==> config.mk <==
export PLATFORM = asap7
export DESIGN_NAME = picorv_irq_ctrl
export DESIGN_NICKNAME = d
export VERILOG_FILES = /design/src/rtl/picorv_irq_ctrl.sv
export SDC_FILE = /design/constraint.sdc
export NUM_CORES = 2
export LEC_CHECK = 0
export ABC_AREA = 1
export BUFFER_PORTS_ARGS = -buffer_cell BUFx2_ASAP7_75t_R
export CAP_MARGIN = 0
export CORE_MARGIN = 0.75
export CORE_UTILIZATION = 45
export CORNER = WC
export CTS_BUF_LIST = BUFx8_ASAP7_75t_R
export CTS_CLUSTER_SIZE = 8
export DETAILED_ROUTE_END_ITERATION = 8
export PLACE_DENSITY = 0.6
export SLEW_MARGIN = 40
export SYNTH_ARGS = -nofsm -noshare
export SYNTH_HDL_FRONTEND = slang
export SYNTH_SLANG_ARGS = --single-unit
==> constraint.sdc <==
# times in ps, capacitances in fF
create_clock -name clk -period 710 [get_ports clk]
set_clock_uncertainty 10 [all_clocks]
set_input_delay 0 -clock clk [delete_from_list [all_inputs] [get_ports clk]]
set_output_delay 0 -clock clk [all_outputs]
set_load 1 [all_outputs]
==> src/rtl/picorv_irq_ctrl.sv <==
// rtl/picorv_irq_ctrl.sv - multi-channel interrupt generator driving picorv32 irq[] and tracking eoi[]
module picorv_irq_ctrl #(
    parameter int NUM_IRQ = 32,
    parameter int TIMEOUT_W = 16,
    parameter logic [NUM_IRQ-1:0] LEVEL_MASK = '0,
    localparam int ID_W = (NUM_IRQ > 1) ? $clog2(NUM_IRQ) : 1
) (
    input  logic                 clk,
    input  logic                 reset,
    input  logic                 req_valid,
    input  logic [ID_W-1:0]      req_id,
    output logic                 req_ready,
    input  logic [NUM_IRQ-1:0]   enable,
    input  logic [TIMEOUT_W-1:0] timeout_limit,
    output logic [NUM_IRQ-1:0]   irq,
    input  logic [NUM_IRQ-1:0]   eoi,
    input  logic [NUM_IRQ-1:0]   err_clr,
    output logic [NUM_IRQ-1:0]   timeout_err,
    output logic [NUM_IRQ-1:0]   busy
);

    typedef enum logic [1:0] {S_IDLE, S_ASSERT, S_SERVICE} state_t;

    logic [NUM_IRQ-1:0] queued;

    // Out-of-range ids are accepted and simply match no channel.
    always_comb begin
        req_ready = 1'b1;
        if (32'(req_id) < NUM_IRQ) req_ready = ~queued[req_id];
    end

    for (genvar i = 0; i < NUM_IRQ; i++) begin : g_ch
        state_t               state;
        logic [TIMEOUT_W-1:0] cnt;
        logic [TIMEOUT_W-1:0] cnt_inc;
        logic                 irq_q;
        logic                 err_q;
        logic                 queued_q;
        logic                 hit;
        logic                 exiting;
        logic                 expire;

        assign hit     = req_valid && req_ready && (req_id == ID_W'(i)) && enable[i];
        assign exiting = ((state == S_ASSERT) && eoi[i]) || ((state == S_SERVICE) && !eoi[i]);
        assign cnt_inc = (&cnt) ? cnt : cnt + TIMEOUT_W'(1);
        // A regular exit on the same cycle takes precedence over the watchdog.
        assign expire  = (state != S_IDLE) && (timeout_limit != '0) &&
                         (cnt == timeout_limit - TIMEOUT_W'(1)) && !exiting;

        always_ff @(posedge clk) begin
            if (reset) begin
                state    <= S_IDLE;
                cnt      <= '0;
                irq_q    <= 1'b0;
                err_q    <= 1'b0;
                queued_q <= 1'b0;
            end else begin
                if (expire)
                    err_q <= 1'b1;
                else if (err_clr[i])
                    err_q <= 1'b0;

                case (state)
                    S_IDLE: begin
                        irq_q <= 1'b0;
                        cnt   <= '0;
                        if (queued_q) begin
                            queued_q <= 1'b0;
                            if (enable[i]) begin
                                state <= S_ASSERT;
                                irq_q <= 1'b1;
                            end
                        end else if (hit) begin
                            state <= S_ASSERT;
                            irq_q <= 1'b1;
                        end
                    end
                    S_ASSERT: begin
                        cnt <= cnt_inc;
                        if (eoi[i]) begin
                            state <= S_SERVICE;
                            irq_q <= 1'b0;
                        end else if (expire) begin
                            state <= S_IDLE;
                            irq_q <= 1'b0;
                            cnt   <= '0;
                        end else begin
                            irq_q <= LEVEL_MASK[i];
                        end
                        if (hit) queued_q <= 1'b1;
                    end
                    S_SERVICE: begin
                        cnt   <= cnt_inc;
                        irq_q <= 1'b0;
                        if (!eoi[i] || expire) begin
                            state <= S_IDLE;
                            cnt   <= '0;
                        end
                        if (hit) queued_q <= 1'b1;
                    end
                    default: begin
                        state <= S_IDLE;
                        irq_q <= 1'b0;
                        cnt   <= '0;
                    end
                endcase
            end
        end

        assign irq[i]         = irq_q;
        assign timeout_err[i] = err_q;
        assign queued[i]      = queued_q;
        assign busy[i]        = (state != S_IDLE);
    end

endmodule
==> Word-level counts from Yosys, hierarchy flattened <==
Index checks and enable logic that the tools add are counted.
{ "op_classes": {"n_reduce_logical": 643, "bitwise_logic": 33, "n_lt_le_gt_ge": 1, "addsub": 33, "eq_ne": 287, "muxes": 610} }
{ "ops": {"columns": ["cell", "count"], "rows": [
  ["16-bit two-way mux", 128],
  ["16-bit case mux with 2 select lines", 32],
  ["16-bit by 1-bit adder with 16-bit output, second input constant", 32],
  ["16-bit == test", 32],
  ["16-bit AND reduction", 32],
  ["2-bit two-way mux", 192],
  ["3-bit != test, second input constant", 96],
  ["1-bit logical AND", 225],
  ["1-bit two-way mux", 193],
  ["2-bit case mux with 3 select lines", 32],
  ["2-bit nonzero test", 96],
  ["2-bit by 1-bit != test with 1-bit output, second input constant", 64],
  ["4-bit AND reduction", 32],
  ["2-bit OR reduction", 64],
  ["5-bit == test, second input constant", 16],
  ["2-bit by 1-bit == test with 1-bit output, second input constant", 32],
  ["2-bit == test, second input constant", 32],
  ["1-bit zero test", 64],
  ["2-bit zero test", 32],
  ["1-bit logical OR", 64],
  ["1-bit case mux with 2 select lines", 32],
  ["2-bit AND reduction", 32],
  ["5-bit by 4-bit == test with 1-bit output, second input constant", 8],
  ["1-bit NOT", 33],
  ["8 further kinds", 12]
]} }
{ "word_totals": {"regBits": 672, "elab_cells": 1767, "in_bits": 120, "out_inout_bits": 97} }

==> Depth between registers and ports, before layout <==
{ "logic_depth": {"word_depth": 9, "depth_mapped": 17, "mapped_depth_nobuf": 14} }

==> Least setup slack after synthesis <==
Ideal clock, no wire load.
{ "synth_timing": {"path_type": "input to register", "start": "input port timeout_limit[8]", "end": "register g_ch[22].cnt[15]", "required_time_ps": 688.5, "setup_ps": 11.5, "cell_stages": 13, "path_buffers": 3, "arrival_ps": 601.1, "setup_slack_ps": 87.3, "cell_sequence": "BUFx3 > NOR2x1 > NAND2x1 > NOR2x1 > NAND2x2 > INVx3 > NOR2x2 > BUFx3 > XOR2x2 > OR4x1 > OAI21x1 > BUFx6f > NOR3x1"} }
{ "synth_between": {"elab_chain_len": 7, "elab_cells_between_ends": 11, "classes_between": "1 x add/sub; 1 x eq/ne; 4 x mux; 5 x reduce/logical"} }
{ "synth_lines": {"columns": ["element", "line_no", "text"], "rows": [
  ["from (decl)", "14", "input logic [TIMEOUT_W-1:0] timeout_limit,"],
  ["16-bit by 1-bit subtractor with 16-bit output or 16-bit nonzero test (tied branches)", "48, 47", null],
  ["16-bit == test or 1-bit logical AND (tied branches)", "48, 47", null],
  ["1-bit logical AND *", "47", "assign expire = (state != S_IDLE) && (timeout_limit != '0) &&"],
  ["1-bit logical AND *", "48", "(cnt == timeout_limit - TIMEOUT_W'(1)) && !exiting;"],
  ["16-bit two-way mux or 1-bit logical OR (tied branches)", "83, 95", null],
  ["16-bit two-way mux, on equally long branches", "80, 95", null],
  ["16-bit case mux with 2 select lines *", "63", "case (state)"],
  ["to (signal assigned)", "79", "cnt <= cnt_inc;"],
  ["to (signal assigned)", "93", "cnt <= cnt_inc;"],
  ["to (decl)", "34", "logic [TIMEOUT_W-1:0] cnt;"]
]} }
Every way passes the cells marked *; elsewhere a longest branch is shown, timed or not.
A chain may end at the register's enable or synchronous reset.

==> Worst setup path in the final report <==
{ "layout_timing": {"start": "register g_ch[15].queued_q", "end": "register g_ch[19].state[0]"} }
{ "layout_between": {"elab_chain_len": 8} }
{ "layout_lines": {"columns": ["element", "line_no", "text"], "rows": [
  ["from (decl)", "38", "logic queued_q;"],
  ["from (signal assigned)", "56", "queued_q <= 1'b0;"],
  ["from (signal assigned)", "68", "queued_q <= 1'b0;"],
  ["from (signal assigned)", "90", "if (hit) queued_q <= 1'b1;"],
  ["1-bit binary-select mux with 5-bit select", "29", "if (32'(req_id) < NUM_IRQ) req_ready = ~queued[req_id];"],
  ["1-bit two-way mux (implied by the code)", "29", null],
  ["1-bit NOT", "29", null],
  ["1-bit logical AND (3 in series)", "43", "assign hit = req_valid && req_ready && (req_id == ID_W'(i)) && enable[i];"],
  ["3-bit != test (no source line)", null, null],
  ["4-bit AND reduction (no source line)", null, null],
  ["to (signal assigned)", "52", "state <= S_IDLE;"],
  ["to (signal assigned)", "70", "state <= S_ASSERT;"],
  ["to (signal assigned)", "74", "state <= S_ASSERT;"],
  ["to (decl)", "33", "state_t state;"]
]} }
No other way between the ends. The select of a mux whose other input is x is not followed.

==> results.yml <==
run_status:
  status: "completed"
logic_synthesis:
  async_flop_share: 0
  ys.flop_type: "DFFHQNx1"
  syn_inst: 5639
  synth_cell_types: 42
  synth-seq-area-share: 0.2848
  ys_ff_latch: 672
  synth_area_leaders: "DFFHQNx1 28%, XOR2x2 12%, NOR2x1 8.9%"
  post_synth.cell_area_avg_um2: 0.1220
  synth_top_area_frac: 0.2848
  syn_nets: 5759
  yosysTopAreaCell: "DFFHQNx1"
  netlist_area_um2: 688.0
  ys_warn_count: 1
placed_design:
  dp_hpwl_mm: 12.55
  place_area_um2: 711.0
  port_buffers: 216
  globalplace.congestion: 0.5840
grt:
  grt_first_pass_wirelength_mm: 25.54
  first_global_vias: 45600
  grt_max_degree: 32
  grt_usage: 0.1246
  overflow: 0
worst_setup_path:
  cp-start-kind: "flop"
  r2r_cells: 14
  worstPathMaxFanout: 6
  critPathKind: "reg -> reg"
  rr_endpoint: "g_ch[19].state[0]"
  critPathRequiredTime_ps: 820
  rrSetupSlack_ps: 9
  cp-endpoint: "g_ch[19].state[0]"
  cp.arrival_ps: 811
  endpoint_kind: "flop"
  reg2reg_from: "g_ch[15].queued_q"
  cp-startpoint: "g_ch[15].queued_q"
power_and_ir_drop:
  leakagePower_uw: 9.389
  power_density_nw_per_um2: 2356
  ir_drop_uv: 1273
cells_and_area:
  nNetsFinal: 6616
  fill_cells: 7867
  syn_to_final_growth_pct: 12.48
  final_area_um2: 773.8
  layout-drive-gt1-share: 0.3351
  final_util: 0.5098
  n_antenna_cell: 0
worst_hold_path:
  hold_depth: 7
  hold_class: "in -> reg"
  worstHoldStart: "eoi[4]"
drt:
  via_per_inst: 7.271
  dr.pass1.iters: 4
  routed_wl_mm: 17.32
  drt_iter0_drc: 718
  dr_total_vias: 50060
  wl_per_cell_um: 2.516
  ant_nets: 0
  drc_errors: 0
clock_tree:
  cts_resized: 0
  post_cts.repair.setup_buffers: 0
  numCtsBuffers: 96
  cts_root_buf: "BUFx8"
  cts_tree: "built"
  clock_path_buffers: 3
  ctsHoldBuffers: 599
  clkSinkCount: 672
  clk_latency_ps: 145
  clkTransAtPathRegs_ps: 20
  cts.htree.levels: 3
timing:
  rsz0062_at_grt: "no"
  period_share: 0.9872
  clock.fmax_ghz: 1.427
  setup_viol: 0
  slew_headroom: 0.4332
  period_needed_ps: 700.9
  finalHoldViolations: 0
  slew_violations: 0
  fin_hold_ws_ps: 17.29
  worst_slew_pin_slew_ps: 181.4
die:
  die_w_um: 40.60
  core_um2: 1518
  pin_count: 217
  die_h_um: 40.60
  start_util: 0.4532
  die_area_um2: 1648
  placementRows: 144
run:
  cap_violations: 0
[critical path: stages, from the launching register on]
cell and delay (ps):
DFFHQNx1 107, INVx1 47, NAND2x1 25, AO21x1 37
AOI21x1 17, NOR2x1 30, NAND3x1 26, AOI21x1 54
BUFx2 67, AND2x2 76, NAND2x1 38, AO21x1 42
BUFx2 36, AOI21x1 17, BUFx2 34
[routing by layer]
layer	global-route usage	vias up	wire length, um
M7	0	-	0
M1	-	19680	-
M5	0.02062	2	354
M2	0.2989	27710	6958
M3	0.2582	2344	8480
M6	0	0	4
M4	0.02489	318	1521
[report_power, final]
group	leakage [uW]	internal, uW	total [uW]	switching (uW)
logic	7.36	103	225	115
registers	1.68	886	889	0.909
clock network	0.347	381	710	328
[area by class of cell]
class	count	area (um^2)	share of cell area
well taps	361	10.53	0.01360
repair buffers	994	75.79	0.09793
clock inverters	24	1.487	0.001922
inverters	868	38.07	0.04919
flip-flops and latches	672	196.0	0.2532
clock buffers	101	17.67	0.02284
multi-input cells	3864	434.4	0.5613
[cell usage in the layout (no fill, tap or decap), drive strengths merged, types with 205 or more instances in the layout]
cell    synthesis  final
BUF           235   1095
INV           868    891
NOR2          735    735
DFFHQN        672    672
XOR2          520    520
NAND2         506    506
AND3          272    272
NOR3          259    259
OAI21         214    214
AO21          209    209
OA21          205    205
[how the worst min path moves through the flow]
| stage | end | slack (ps) |
|---|---|---|
| 2_1_floorplan | g_ch[3].irq_q | -5 |
| 3_3_place_gp | g_ch[3].irq_q | 27 |
| 3_5_place_dp | g_ch[3].irq_q | 26 |
| 4_1_cts | g_ch[29].state[0] | 0.6 |
| 5_1_grt | g_ch[17].queued_q | 2 |
| 6_report | g_ch[4].state[1] | 17 |
[cell usage after synthesis (2+ instances only)]
cell / instances
INVx1: 867
NOR3x1: 258
NAND2x1: 497
AO32x1: 3
XOR2x2: 516
OR3x1: 96
NAND3x1: 86
BUFx4f: 10
OA211x2: 18
AND2x2: 186
XNOR2x2: 71
OR5x1: 4
AO221x1: 2
AO22x1: 6
OR2x2: 34
OAI22x1: 6
AOI221x1: 4
BUFx6f: 18
AND3x1: 272
NOR2x2: 39
AO21x1: 209
AOI211x1: 48
AOI22x1: 20
BUFx3: 40
NOR2x1: 696
OA21x2: 205
NAND2x2: 9
XOR2x1: 4
BUFx2: 166
AOI21x1: 179
OR4x1: 37
OAI21x1: 214
AND5x1: 22
AND4x1: 118
DFFHQNx1: 672
[through the flow]
stage / total power [uW] / worst slack (ps) / TNS [ps] / std cells
3_5_place_dp: 1111 / -2.362 / -31.25 / 6160
2_1_floorplan: 1058 / 87.34 / 0 / 5639
4_1_cts: 1831 / 26.25 / 0 / 6884
3_3_place_gp: 1110 / 0.3481 / 0 / 6150
5_1_grt: 1874 / 2.362 / 0 / 6884
6_report: 1823 / 9.115 / 0 / 6884
[cells by family after synthesis]
group | after synthesis | synth area share
AO/OA/AOI/OAI | 916 | 0.1482
XOR/XNOR | 591 | 0.1379
buffers and inverters | 1103 | 0.08380
flip-flops | 672 | 0.2848
AND/OR/NAND/NOR | 2357 | 0.3453
[flip-flops by register name (all words and copies together) (netlist names)]
name           count
g_ch.irq_q        32
g_ch.err_q        32
g_ch.state        64
g_ch.cnt         512
g_ch.queued_q     32
No activity file was read; power rests on OpenSTA's default activity.
